===== src/rtl/mem_arb_pkg.sv =====
// Shared types and constants for the fetch/data memory port arbiter.
package mem_arb_pkg;

  typedef enum logic [1:0] {IDLE, GRANT_D, GRANT_F, RESP} arbState_t;

  typedef enum logic {REQ_F, REQ_D} reqId_t;

  // Instruction fetches are always full-word reads.
  localparam logic [2:0] FETCH_SIZE = 3'b010;

endpackage


===== src/rtl/mem_arb_watchdog.sv =====
// Saturating up-counter with clear/enable and a terminal-count flag.
// It serves as both the transaction watchdog and the fetch starvation counter.
module mem_arb_watchdog #(
  parameter int CNT_WIDTH = 8,
  parameter int LIMIT     = 255
) (
  input  logic clk,
  input  logic rst,
  input  logic clr_i,
  input  logic en_i,
  output logic tc_o
);

  localparam logic [CNT_WIDTH-1:0] LIMIT_C = CNT_WIDTH'(LIMIT);

  logic [CNT_WIDTH-1:0] cnt_q;

  // NOTE: sequential state uses non-blocking assignments so every flop samples pre-edge values.
  always_ff @(posedge clk) begin
    if (rst) begin
      cnt_q <= '0;
    end else if (clr_i) begin
      cnt_q <= '0;
    end else if (en_i && (cnt_q != LIMIT_C)) begin
      cnt_q <= cnt_q + 1'b1;
    end
  end

  assign tc_o = (cnt_q == LIMIT_C);

endmodule


===== src/rtl/mem_port_arbiter.sv =====
// Arbitrates one single-ported memory between instruction fetch and load/store,
// with data priority, fetch anti-starvation, a hung-transaction watchdog and flush.
module mem_port_arbiter
  import mem_arb_pkg::*;
#(
  parameter int DATA_WIDTH     = 32,
  parameter int ADDR_WIDTH     = 32,
  parameter int STARVE_LIMIT   = 4,
  parameter int TIMEOUT_CYCLES = 255,
  parameter int CNT_WIDTH      = 8
) (
  input  logic                  clk,
  input  logic                  rst,
  input  logic                  ifReq,
  input  logic [ADDR_WIDTH-1:0] ifAddr,
  input  logic                  ifFlush,
  output logic [DATA_WIDTH-1:0] ifRdata,
  output logic                  ifValid,
  input  logic                  dmReq,
  input  logic                  dmWe,
  input  logic [2:0]            dmSize,
  input  logic [ADDR_WIDTH-1:0] dmAddr,
  input  logic [DATA_WIDTH-1:0] dmWdata,
  output logic [DATA_WIDTH-1:0] dmRdata,
  output logic                  dmValid,
  output logic                  memReq,
  output logic                  memWe,
  output logic [2:0]            memSize,
  output logic [ADDR_WIDTH-1:0] memAddr,
  output logic [DATA_WIDTH-1:0] memWdata,
  input  logic [DATA_WIDTH-1:0] memRdata,
  input  logic                  memAck,
  output logic                  StallF,
  output logic                  StallM,
  output logic                  busErr
);

  arbState_t             state_q, state_d;
  logic                  memReq_q, memReq_d;
  logic                  memWe_q, memWe_d;
  logic [2:0]            memSize_q, memSize_d;
  logic [ADDR_WIDTH-1:0] memAddr_q, memAddr_d;
  logic [DATA_WIDTH-1:0] memWdata_q, memWdata_d;
  logic [DATA_WIDTH-1:0] ifRdata_q, ifRdata_d;
  logic [DATA_WIDTH-1:0] dmRdata_q, dmRdata_d;
  logic                  ifValid_q, ifValid_d;
  logic                  dmValid_q, dmValid_d;
  logic                  busErr_q, busErr_d;
  logic                  flushed_q, flushed_d;

  reqId_t winner;
  logic   grant;
  logic   in_grant;
  logic   starve_clr, starve_en, starve_tc;
  logic   wd_tc;

  assign in_grant = (state_q == GRANT_D) || (state_q == GRANT_F);

  // Watchdog terminal count marks the last GRANT cycle the memory is allowed.
  mem_arb_watchdog #(.CNT_WIDTH(CNT_WIDTH), .LIMIT(TIMEOUT_CYCLES - 1)) u_timeout (
    .clk   (clk),
    .rst   (rst),
    .clr_i (!in_grant),
    .en_i  (in_grant),
    .tc_o  (wd_tc)
  );

  mem_arb_watchdog #(.CNT_WIDTH(CNT_WIDTH), .LIMIT(STARVE_LIMIT)) u_starve (
    .clk   (clk),
    .rst   (rst),
    .clr_i (starve_clr),
    .en_i  (starve_en),
    .tc_o  (starve_tc)
  );

  // NOTE: every signal written here gets a default first, so no path can infer a latch.
  always_comb begin
    state_d    = state_q;
    memReq_d   = memReq_q;
    memWe_d    = memWe_q;
    memSize_d  = memSize_q;
    memAddr_d  = memAddr_q;
    memWdata_d = memWdata_q;
    ifRdata_d  = ifRdata_q;
    dmRdata_d  = dmRdata_q;
    ifValid_d  = 1'b0;
    dmValid_d  = 1'b0;
    busErr_d   = busErr_q;
    flushed_d  = flushed_q;
    winner     = REQ_D;
    grant      = 1'b0;
    starve_clr = 1'b0;
    starve_en  = 1'b0;

    case (state_q)
      IDLE: begin
        if (ifReq && (starve_tc || !dmReq)) begin
          winner = REQ_F;
          grant  = 1'b1;
        end else if (dmReq) begin
          winner = REQ_D;
          grant  = 1'b1;
        end
        starve_clr = !ifReq || (grant && (winner == REQ_F));
        starve_en  = grant && (winner == REQ_D) && ifReq;
        if (grant) begin
          memReq_d  = 1'b1;
          flushed_d = 1'b0;
          if (winner == REQ_F) begin
            state_d    = GRANT_F;
            memWe_d    = 1'b0;
            memSize_d  = FETCH_SIZE;
            memAddr_d  = ifAddr;
            memWdata_d = '0;
          end else begin
            state_d    = GRANT_D;
            memWe_d    = dmWe;
            memSize_d  = dmSize;
            memAddr_d  = dmAddr;
            memWdata_d = dmWdata;
          end
        end
      end
      GRANT_D, GRANT_F: begin
        if ((state_q == GRANT_F) && ifFlush) flushed_d = 1'b1;
        // An ack on the timeout cycle wins: it is a normal completion.
        if (memAck || wd_tc) begin
          memReq_d = 1'b0;
          state_d  = RESP;
          if (!memAck) busErr_d = 1'b1;
          if (state_q == GRANT_F) begin
            ifRdata_d = memAck ? memRdata : '0;
            ifValid_d = !(flushed_q || ifFlush);
          end else begin
            dmRdata_d = (memAck && !memWe_q) ? memRdata : '0;
            dmValid_d = 1'b1;
          end
        end
      end
      RESP:    state_d = IDLE;
      default: state_d = IDLE;
    endcase
  end

  always_ff @(posedge clk) begin
    if (rst) begin
      state_q    <= IDLE;
      memReq_q   <= 1'b0;
      memWe_q    <= 1'b0;
      memSize_q  <= '0;
      memAddr_q  <= '0;
      memWdata_q <= '0;
      ifRdata_q  <= '0;
      dmRdata_q  <= '0;
      ifValid_q  <= 1'b0;
      dmValid_q  <= 1'b0;
      busErr_q   <= 1'b0;
      flushed_q  <= 1'b0;
    end else begin
      state_q    <= state_d;
      memReq_q   <= memReq_d;
      memWe_q    <= memWe_d;
      memSize_q  <= memSize_d;
      memAddr_q  <= memAddr_d;
      memWdata_q <= memWdata_d;
      ifRdata_q  <= ifRdata_d;
      dmRdata_q  <= dmRdata_d;
      ifValid_q  <= ifValid_d;
      dmValid_q  <= dmValid_d;
      busErr_q   <= busErr_d;
      flushed_q  <= flushed_d;
    end
  end

  assign memReq   = memReq_q;
  assign memWe    = memWe_q;
  assign memSize  = memSize_q;
  assign memAddr  = memAddr_q;
  assign memWdata = memWdata_q;
  assign ifRdata  = ifRdata_q;
  assign dmRdata  = dmRdata_q;
  assign dmValid  = dmValid_q;
  assign busErr   = busErr_q;

  // A flush arriving in the RESP cycle itself still has to kill the fetch response.
  assign ifValid  = ifValid_q & ~ifFlush;
  assign StallF   = ifReq & ~ifValid;
  assign StallM   = dmReq & ~dmValid;

endmodule


===== config.mk =====
export PLATFORM = ihp-sg13g2
export DESIGN_NAME = mem_port_arbiter
export DESIGN_NICKNAME = d
export VERILOG_FILES = /design/src/rtl/mem_arb_pkg.sv /design/src/rtl/mem_arb_watchdog.sv /design/src/rtl/mem_port_arbiter.sv
export SDC_FILE = /design/constraint.sdc
export NUM_CORES = 1
export LEC_CHECK = 0
export ABC_AREA = 1
export BUFFER_PORTS_ARGS = -buffer_cell sg13g2_buf_2
export CORE_MARGIN = 20
export CORE_UTILIZATION = 45
export CTS_BUF_LIST = sg13g2_buf_8 sg13g2_buf_16
export DETAILED_ROUTE_END_ITERATION = 8
export PLACE_DENSITY = 0.83
export SETUP_SLACK_MARGIN = 0.15
export SLEW_MARGIN = 5
export SYNTH_ARGS = -nofsm -noshare
export SYNTH_HDL_FRONTEND = slang
export SYNTH_SLANG_ARGS = --single-unit

===== constraint.sdc =====
create_clock -name clk -period 1.16 [get_ports clk]
set_input_delay 0.116 -clock clk [delete_from_list [all_inputs] [get_ports clk]]
set_output_delay 0.116 -clock clk [all_outputs]
set_load 0.02 [all_outputs]

### Yosys cells after proc, flatten, opt, wreduce, memory -nomap -nowiden

Cells that the tools add are included.

* register bits: 155
* output and inout bits: 138

* add/sub/neg operators: 2
* equality and inequality tests: 10
* mux-type cells: 24
* bitwise gates (word level): 12
* reduce and logical (&&, ||, !) cells: 31

Operators with widths (count)
* $mux W32: 4
* $add A8 B1 Y8 const B: 2
* $reduce_and A3 Y1: 5
* $mux W1: 13
* $not A1 Y1: 9
* $eq A8 B3 Y1 const B: 1
* $eq A8 B8 Y1 const B: 1
* $logic_and A1 B1 Y1: 8
* $ne A8 B3 Y1 const B: 1
* $ne A8 B8 Y1 const B: 1
* $mux W2: 3
* $ne A2 B2 Y1 const B: 3
* $pmux W2 S3: 1
* $reduce_or A2 Y1: 3
* $logic_or A1 B1 Y1: 5
* $eq A2 B2 Y1 const B: 2
* $logic_not A1 Y1: 4
* $pmux W1 S2: 2
* $reduce_and A2 Y1: 2
* $reduce_or A4 Y1: 1
* $and A1 B1 Y1: 3
* $mux W3: 1
* $reduce_or A3 Y1: 1
* $eq A2 B1 Y1 const B: 1
* other kinds (2): 2

### Logic depth before layout (Yosys ltp)

Gate-level depths: netlist of the first run.

* depth in word-level cells: 10
* mapped depth: 13

### Modules after synthesis

From an unflattened synthesis of the first run, not the netlist that was laid out.

* cells, all modules: 845
* area, all modules: 14116.0 um^2

Modules (own cells, without submodules)
* mem_port_arbiter: instances 1, cells each 742, area an instance 12599.2 um^2, sequential area each 6809.4 um^2
* mem_arb_watchdog at u_timeout: instances 1, cells each 56, area an instance 798.3 um^2, sequential area each 391.9 um^2
* mem_arb_watchdog at u_starve: instances 1, cells each 47, area an instance 718.5 um^2, sequential area each 391.9 um^2

### Least setup slack after synthesis of the first run

No wires, ideal clock.

* kind: register -> register
* from: register u_timeout.cnt_q[6]
* to: register dmRdata_q[7] (netlist: dmRdata[7])
* arrival time: 935 ps
* slack: 106 ps
* stages on the path, launching flop included: 11
* path buffers: 2
* clock period less this slack: 1054 ps
* cell sequence: dfrbpq_1 nand2_1 nor2_2 nand2_2 nand2_1 nand3_1 buf_4 nor2_2 buf_8 nand2_1 nand2_1

* longest elaborated chain between the ends: 3

RTL lines
* start: declaration: RTL line mem_arb_watchdog.sv:16 `logic [CNT_WIDTH-1:0] cnt_q;`
* start signal: assignment: RTL line mem_arb_watchdog.sv:25 `cnt_q <= cnt_q + 1'b1;`
* $eq A8 B8 Y1: RTL line mem_arb_watchdog.sv:29 `assign tc_o = (cnt_q == LIMIT_C);`
* $logic_or A1 B1 Y1: RTL line mem_port_arbiter.sv:127 `if (memAck || wd_tc) begin`
* $reduce_and A3 Y1 (no line)
* end signal: assignment: RTL line mem_port_arbiter.sv:167 `dmRdata_q <= dmRdata_d;`
* end: declaration: RTL line mem_port_arbiter.sv:45 `logic [DATA_WIDTH-1:0] dmRdata_q, dmRdata_d;`

No other way between the ends.
A chain may end at the register's enable or synchronous reset.

### Worst setup path in the final report of the first run

* from: register u_starve.cnt_q[5]
* to: register memAddr_q[5] (netlist: memAddr[5])

* longest elaborated chain between the ends: 6
* elaborated cells on any way between the ends: 9

RTL lines
* start: declaration: RTL line mem_arb_watchdog.sv:16
* start signal: assignment: RTL line mem_arb_watchdog.sv:25
* $eq A8 B3 Y1 *: RTL line mem_arb_watchdog.sv:29
* $logic_or A1 B1 Y1 *: RTL line mem_port_arbiter.sv:97 `if (ifReq && (starve_tc || !dmReq)) begin`
* $logic_and A1 B1 Y1 *: RTL line mem_port_arbiter.sv:97
* $mux W1: RTL line mem_port_arbiter.sv:97
* $mux W1: RTL line mem_port_arbiter.sv:95 `case (state_q)`
* $mux W32 / $reduce_and A2 Y1 (equally long branches)
* end signal: assignment: RTL line mem_port_arbiter.sv:164 `memAddr_q <= memAddr_d;`
* end: declaration: RTL line mem_port_arbiter.sv:42 `logic [ADDR_WIDTH-1:0] memAddr_q, memAddr_d;`

Mark *: on every way between the ends. The rest lies on a longest branch, timed or not. The select of a mux whose other input is x is not followed.

==> flow_summary.json, run 1 <==
{
  "synthFlopType": "dfrbpq_1",
  "wirelength_mm": 61.1,
  "via_per_inst": 6.35,
  "numCtsBuffers": 49,
  "path_delay_family": "simple AND/OR/NAND/NOR gates",
  "hp-start": "dmAddr[28]",
  "syn_to_final_growth_pct": 70.8,
  "drv_fanout": 1,
  "ff2ff_setup_slack_ps": -150,
  "crit_chain": "nor2_2 > inv_2 > nor2_2 > nand2_2 > nand2_2 > buf_8 > buf_8 > buf_1 > nand3_1 > nor2b_2 > nor2b_1",
  "cp_slowest_cell": "dfrbpq_2",
  "vias": 10600,
  "first_pass_iters": 5,
  "rows": 46,
  "clock_latency_ps": 380,
  "cts_max_level": 5,
  "io_pins": 276,
  "synth_warnings": 1,
  "antenna_found_initial": 0,
  "overflow": 0,
  "drive_above_1_share_pct": 47.3,
  "status": "finished with violations",
  "num_tap_cells": 0,
  "yosysSeqAreaShare_pct": 52.3,
  "setup_violations": 39,
  "p_total_w": 0.0235,
  "critPathBufInv": 4,
  "initial_utilization_pct": 46.6,
  "fill_cells": 968,
  "worstReg2RegStart": "u_starve.cnt_q[5]$_SDFFE_PP0P_",
  "p_leak_nw": 699,
  "final_antenna_net_count": 0,
  "cts-root-buf": "buf_8",
  "multiInputGateArea_mm2": 0.00689,
  "routabilityCongestion": 0.635,
  "synth_area_mm2": 0.0145,
  "route.detailed.drc": 0,
  "cpPeakStageDelay_ps": 190,
  "fin_setup_tns_ps": -1310,
  "critPathKind": "register to register",
  "endpoint_kind": "register",
  "hold_ws_ps": 22.3,
  "final_common_cell": "buf_2",
  "clkSlewWorstSetupHoldPaths_ps": 40,
  "port_buffers": 275,
  "worst_slew_pin_slew_ps": 247,
  "nNetsFinal": 1809,
  "dieArea_mm2": 0.0482,
  "cts.path.max_buffers": 3,
  "worstPathRequired_ps": 1390,
  "cp_max_fo": 8,
  "final_max_slew_viol_count": 0,
  "worst_slack_ps": -148,
  "grt_max_degree": 17,
  "yosys.cell_types.count": 25,
  "wl_per_cell_um": 36.5,
  "drtIter0Drc": 952,
  "n_antenna_cell": 0,
  "p_per_area_mw_per_mm2": 947,
  "die_x_um": 220,
  "rsz0062_at_grt": "true",
  "hold_path.class": "input pin to register",
  "cp-startpoint": "u_starve.cnt_q[5]$_SDFFE_PP0P_",
  "ir_drop_mv": 24.1,
  "cts_tree": "done",
  "worst_setup_path_start_kind": "register",
  "finClkSkew_ps": 19.4,
  "arrival_ps": 1540,
  "clock_sinks": 155,
  "clock.fmax_ghz": 0.764,
  "hold_viol": 0,
  "hpwl_mm": 30.0,
  "synth_seq_cells": 155,
  "drv_cap": 0,
  "fin_crit_sh_pct": 113,
  "syn_inst": 972,
  "period_minus_slack_ps": 1310,
  "regArea_mm2": 0.00762,
  "placed_cell_area_mm2": 0.0186,
  "coreArea_mm2": 0.0311,
  "violations": "max-fanout violations, negative setup slack",
  "grt_use_total_pct": 13.2,
  "layout_common_cells": "buf_2 (309), nand2_2 (207), tiehi (155)",
  "finish.utilization_pct": 79.6,
  "avgSynthCellArea_um2": 14.9,
  "first_global_vias": 9480,
  "slew_headroom_pct": 90.1,
  "final_area_mm2": 0.0248,
  "grt_pass1_wl_mm": 71.8,
  "die_y_um": 220
}
worst paths after layout:
| kind | to | cells after the start |
|---|---|---|
| min | memAddr[28]$_SDFFE_PP0P_ | 5 |
| max | memAddr[5]$_SDFFE_PP0P_ | 11 |
| max reg2reg | memAddr[5]$_SDFFE_PP0P_ | 11 |
| min reg2reg | ifValid_q$_SDFF_PP0_ | 1 |
sequential cells by signal, summed over array words and instances (netlist names):
signal	flops
dmValid	1
u_starve.cnt_q	8
u_timeout.cnt_q	8
memAddr	32
ifRdata	32
ifValid_q	1
memWe	1
dmRdata	32
state_q	2
memSize	3
memWdata	32
busErr	1
memReq	1
flushed_q	1
tightest hold or removal path, cell delays in order:
cell     delay [ps]
buf_2            60
nand2_2          40
nand2_2          40
nor2b_1          60
nor2b_1          40
report_power, final:
part	total (W)	switching [W]	internal, W
Combinational	0.00776	0.00454	0.00323
Clock	0.00619	0.00208	0.00411
Sequential	0.00953	0.000642	0.00888
Total	0.0235	0.00726	0.0162
metrics by stage:
stage          worst slack [ps]  cells
3_3_place_gp               21.2   1462
2_1_floorplan               109   1126
4_1_cts                    97.7   1642
6_report                   -148   1676
5_1_grt                    -206   1676
3_5_place_dp              -5.03   1462
area by class of cell:
cell class	count	area share [%]
Tie cell	155	4.54
Sequential cell	155	30.8
Inverter	86	2.06
Multi-Input combinational cell	657	27.8
Clock inverter	7	0.154
Clock buffer	49	6.07
Timing Repair Buffer	567	28.6
synth_stat cells (2+ instances only):
library cell,number,share of area (%)
buf_1,38,1.9
a21oi_1,114,7.1
dfrbpq_1,155,52
buf_4,12,1.2
buf_2,14,0.88
inv_1,83,3.1
buf_8,9,1.5
nor2b_1,70,4.4
nand2_1,212,11
inv_2,2,0.10
nor3_1,38,2.4
nand3_1,107,6.7
xnor2_1,7,0.70
nor2_2,3,0.23
nand2_2,33,2.5
o21ai_1,38,2.4
nor2_1,29,1.5
routing by layer:
metal	global-route usage [%]	vias to the layer above	routed length [um]
Metal5	0	-	237
Metal4	1.51	28	8330
Metal3	19.9	1046	24100
Metal2	33.0	5064	28500
Metal1	-	4501	-
logic make-up (layout without fill, tap and decap cells):
| kind of cell | Yosys count | count (layout) | share of synthesized area (%) |
|---|---|---|---|
| DFF | 155 | 155 | 52.3 |
| xor gates and xnor gates | 8 | 8 | 0.800 |
| and+or+nand+nor | 497 | 497 | 28.6 |
| buffers and inverters | 159 | 709 | 8.73 |
| AOI/OAI and AO/OA | 152 | 152 | 9.50 |
| other | 1 | 155 | 0.0500 |
repair_timing:
| action | 4_1_cts | 5_1_grt |
|---|---|---|
| hold endpoints to repair | 117 | 6 |
| pin swaps | 15 | 60 |
| hold buffers | 93 | 6 |
| gates cloned | 0 | 0 |
| gates resized for setup | 147 | 323 |
| setup buffers | 31 | 28 |
| setup endpoints to repair | 146 | 150 |
(Power assumes the default switching activity.)
==> inputs of run 2 (changes only) <==
clock period = 1.3 ns   (was 1.16 ns; I/O delays follow)
==> run 2 against run 1 <==
Against the previous run: the run ends with max-fanout violations unresolved; critical path type unchanged; via count is 16% lower; sequential power is 12% lower; critical path depth unchanged; combinational power fell by 32%; global-route usage is 1.7 points lower; total power fell by 19%; highest routed layer unchanged; non-clock buffer count decreased by 56; first-iteration DRC count shrank 39%; die area unchanged; register-to-register slack improved by 270 ps; clock skew down 9.3 ps; maximum frequency grew 11%.
==> flow_summary.json, run 2 (synthesis results as in run 1) <==
{
  "status": "finished with violations",
  "violations": "max-fanout violations",
  "first_pass_iters": 4,
  "dpl_worst_slack_ps": 31.8,
  "placed_cells": 1460,
  "period_minus_slack_ps": 1180,
  "hold_viol": 0,
  "worst_slack_ps": 122,
  "final_antenna_net_count": 0,
  "via_per_inst": 5.53,
  "rows": 46,
  "overflow": 0,
  "endpoint_kind": "register",
  "hold_ws_ps": 19.7,
  "drive_above_1_share_pct": 30.8,
  "worstPathRequired_ps": 1550,
  "cts_tree": "done",
  "clock.fmax_ghz": 0.849,
  "hold_path.class": "input pin to register",
  "final_common_cell": "buf_2",
  "routabilityCongestion": 0.639,
  "io_pins": 276,
  "worst_setup_path_start_kind": "register",
  "grt_max_degree": 17,
  "ir_drop_mv": 19.7,
  "syn_to_final_growth_pct": 52.6,
  "wl_per_cell_um": 27.2,
  "drtIter0Drc": 583,
  "p_per_area_mw_per_mm2": 859,
  "slew_headroom_pct": 91.5,
  "critPathKind": "register to register",
  "worst_slew_pin_slew_ps": 213,
  "coreArea_mm2": 0.0311,
  "arrival_ps": 1430,
  "drv_fanout": 1,
  "n_antenna_cell": 0,
  "multiInputGateArea_mm2": 0.00581,
  "cts.path.max_buffers": 3,
  "grt_pass1_wl_mm": 63.5,
  "die_x_um": 220,
  "dieArea_mm2": 0.0482,
  "fill_cells": 1326,
  "nNetsFinal": 1753,
  "clock_latency_ps": 380,
  "final_max_slew_viol_count": 0,
  "layout_common_cells": "buf_2 (303), nand2_1 (182), tiehi (155)",
  "hpwl_mm": 29.8,
  "cts-root-buf": "buf_8",
  "initial_utilization_pct": 46.6,
  "route.detailed.drc": 0,
  "fin_crit_sh_pct": 90.6,
  "wirelength_mm": 44.1,
  "die_y_um": 220,
  "clock_sinks": 155,
  "finClkSkew_ps": 10.0,
  "regArea_mm2": 0.00762,
  "drv_cap": 0,
  "grt_use_total_pct": 11.5,
  "cp_max_fo": 8,
  "finish.utilization_pct": 71.1,
  "antenna_found_initial": 0,
  "rsz0062_at_grt": "true",
  "stdcell_count": 1618,
  "fin_setup_tns_ps": 0,
  "clkSlewWorstSetupHoldPaths_ps": 20,
  "cts_max_level": 5,
  "first_global_vias": 8709,
  "p_leak_nw": 767,
  "port_buffers": 275,
  "ff2ff_setup_slack_ps": 120,
  "numCtsBuffers": 49,
  "setup_violations": 0,
  "num_tap_cells": 0,
  "vias": 8944
}
run 2: power by group:
part	total [W]	switching, W	internal (W)
logic	0.00531	0.00308	0.00223
clock network	0.00534	0.00168	0.00366
registers	0.00838	0.000450	0.00793
total	0.0190	0.00521	0.0138
run 2: stage by stage:
stage / power, W / instance area [um^2]
after detailed placement: 0.0128 / 18500
after global routing: 0.0198 / 22100
after CTS: 0.0184 / 21400
final: 0.0190 / 22100
after floorplan: 0.0111 / 15600
after global placement: 0.0127 / 18500
run 2: critical path, stage by stage (launching register included):
cell,delay [ps]
dfrbpq_2,210
inv_4,40
nand2_2,60
nor2_2,80
nand2_2,70
nand2_2,60
buf_8,80
buf_8,80
buf_8,80
nand3_1,130
nor2b_2,130
nor2b_1,50
run 2: layer usage:
metal	GRT usage (%)	wire length [um]	vias to the layer above
Metal4	0.513	2840	6
Metal3	17.9	19200	447
Metal2	29.0	22000	4104
Metal5	0	55	-
Metal1	-	-	4387
run 2: area by class of cell:
class,instances,area share [%]
tie,155,5.08
clock inverter,5,0.123
clock buffer,49,6.79
inverter,86,2.25
multi-input combinational,657,26.3
sequential,155,34.4
timing repair buffer,511,25.1
run 2: worst paths after layout:
kind,from,to,depth (start not counted)
max,u_starve.cnt_q[6]$_SDFFE_PP0P_,memAddr[6]$_SDFFE_PP0P_,11
min,ifAddr[17],memAddr[17]$_SDFFE_PP0P_,4
max reg2reg,u_starve.cnt_q[6]$_SDFFE_PP0P_,memAddr[6]$_SDFFE_PP0P_,11
min reg2reg,flushed_q$_SDFFE_PP0P_,ifValid_q$_SDFF_PP0_,1
run 2: what timing repair did:
action	4_1_cts	5_1_grt
hold buffers	79	1
endpoints found under the hold margin	106	1
setup buffers	4	20
cloned	0	0
pin swaps	1	11
endpoints found under the setup margin	100	146
resized for setup	25	115
==> inputs of run 3 (changes only) <==
PLACE_DENSITY = 0.86   (was 0.83)
clock period = 1 ns   (was 1.3 ns; I/O delays follow)
==> run 3 against run 2 <==
Against the previous run: the run ends with max-fanout violations, negative setup slack unresolved; maximum frequency decreased by 4.5%; cell area grew 17%; sequential power is 34% higher; first-iteration DRC count up 98%; worst setup slack got worse by 360 ps; sequential share of layout area fell by 5.0 points; register-to-register slack worse by 360 ps; non-clock buffer count grew 95; worst hold slack better by 5.4 ps.
==> flow_summary.json, run 3 (synthesis results as in run 1) <==
{
  "cts_max_level": 5,
  "clock_sinks": 155,
  "first_global_vias": 9979,
  "die_y_um": 220,
  "intPower_w": 0.0196,
  "port_buffers": 275,
  "clock.fmax_ghz": 0.811,
  "numCtsBuffers": 49,
  "vias": 10700,
  "pwr-share-clk_pct": 25.4,
  "die_x_um": 220,
  "final_antenna_net_count": 0,
  "fill_cells": 931,
  "worstPathRequired_ps": 1240,
  "routabilityCongestion": 0.632,
  "sequentialPowerShare_pct": 39.3,
  "worst_setup_path_start_kind": "register",
  "arrival_ps": 1480,
  "ir_drop_mv": 26.2,
  "antenna_found_initial": 0,
  "cts.path.max_buffers": 3,
  "drv_fanout": 1,
  "clock_latency_ps": 380,
  "p_total_w": 0.0284,
  "grt_use_total_pct": 15.8,
  "grt_pass1_wl_mm": 83.4,
  "layout_common_cells": "buf_2 (275), nand2_2 (205), tiehi (155)",
  "finClkSkew_ps": 11.4,
  "initial_utilization_pct": 46.6,
  "final_common_cell": "buf_2",
  "ff2ff_setup_slack_ps": -230,
  "n_antenna_cell": 0,
  "rsz0062_at_grt": "true",
  "route.detailed.drc": 0,
  "endpoint_kind": "register",
  "drive_above_1_share_pct": 48.2,
  "clkSlewWorstSetupHoldPaths_ps": 30,
  "rows": 46,
  "swShare_pct": 30.9,
  "fin_crit_sh_pct": 123,
  "p_leak_nw": 652,
  "hpwl_mm": 31.7,
  "dieArea_mm2": 0.0482,
  "first_pass_iters": 4,
  "io_pins": 276,
  "worst_slack_ps": -234,
  "period_minus_slack_ps": 1230,
  "combPwrFrac_pct": 35.2,
  "num_tap_cells": 0,
  "drv_cap": 0,
  "switching_power_w": 0.00876,
  "cts-root-buf": "buf_8",
  "drtIter0Drc": 1153,
  "critPathKind": "register to register",
  "status": "finished with violations",
  "cp_max_fo": 7,
  "overflow": 0,
  "coreArea_mm2": 0.0311,
  "grt_max_degree": 17,
  "placed_cells": 1505,
  "violations": "max-fanout violations, negative setup slack",
  "worst_slew_pin_slew_ps": 259,
  "wirelength_mm": 64.4,
  "setup_violations": 152,
  "via_per_inst": 6.23,
  "finish.utilization_pct": 83.6,
  "wl_per_cell_um": 37.5,
  "cts_tree": "done",
  "nNetsFinal": 1848,
  "p_per_area_mw_per_mm2": 1090,
  "slew_headroom_pct": 89.7,
  "syn_to_final_growth_pct": 79.3,
  "hold_path.class": "input pin to register",
  "stdcell_count": 1718,
  "final_max_slew_viol_count": 0,
  "hold_viol": 0
}
run 3: cell types whose count changed in the layout (fill, tap and decap cells not counted), moves of 46 or more:
| cell | delta |
|---|---|
| nand2_2 | +142 |
| dlygate4sd3_1 | +47 |
| buf_8 | +46 |
| nand2_1 | -142 |
| a21oi_2 | +74 |
| a21oi_1 | -74 |
run 3: critical path: stages (launching register included):
cell,delay [ps]
dfrbpq_2,200
nor2_2,90
inv_2,40
nor2_2,60
nand2_2,70
nand2_2,70
buf_8,120
buf_16,80
nand3_1,160
nor2b_2,150
nor2b_1,70
run 3: power by group through the flow:
stage	Sequential (W)	Combinational, W	Clock (W)
finish	0.0112	0.0100	0.00722
global route	0.0112	0.0104	0.00746
CTS	0.0109	0.00810	0.00699
global placement	0.0108	0.00639	0
floorplan	0.0115	0.00316	0
detailed placement	0.0109	0.00656	0
run 3: timing repair:
item,4_1_cts,5_1_grt
endpoints found under the setup margin,159,190
pin swaps,43,39
hold endpoints to repair,132,2
gates resized for setup,294,177
setup buffers,18,9
hold buffers,124,3
run 3: area by class of cell:
class | count | area, um^2 | area share [%]
Clock buffer | 49 | 1500 | 5.78
Inverter | 86 | 515 | 1.98
Tie cell | 155 | 1120 | 4.32
Sequential cell | 155 | 7660 | 29.4
Multi-Input combinational cell | 657 | 6930 | 26.6
Timing Repair Buffer | 606 | 8230 | 31.6
Clock inverter | 10 | 54.4 | 0.209
run 3: final timing paths:
kind	to	depth (start not counted)	start
max reg2reg	memAddr[22]$_SDFFE_PP0P_	10	u_starve.cnt_q[4]$_SDFFE_PP0P_
max	memAddr[22]$_SDFFE_PP0P_	10	u_starve.cnt_q[4]$_SDFFE_PP0P_
min reg2reg	ifValid_q$_SDFF_PP0_	1	flushed_q$_SDFFE_PP0P_
min	memAddr[27]$_SDFFE_PP0P_	4	ifAddr[27]
run 3: stage by stage:
| step | cell area [um^2] | worst slack, ps | TNS (ps) | hold WS [ps] |
|---|---|---|---|---|
| floorplan | 15900 | -50.7 | -1560 | 160 |
| global placement | 19400 | -72.9 | -2890 | 243 |
| detailed placement | 19400 | -109 | -5080 | 246 |
| CTS | 24800 | -104 | -6300 | 1.19 |
| global route | 26000 | -295 | -30820 | 10.4 |
| finish | 26000 | -234 | -21510 | 25.1 |
run 3: routing by layer:
metal   global-route usage [%]  vias to the layer above  routed length (um)
Metal2                    41.1                     5059               30000
Metal1                       -                     4591                   -
Metal4                    4.75                       27               11000
Metal5                       0                        -                  95
Metal3                    20.5                     1029               23300
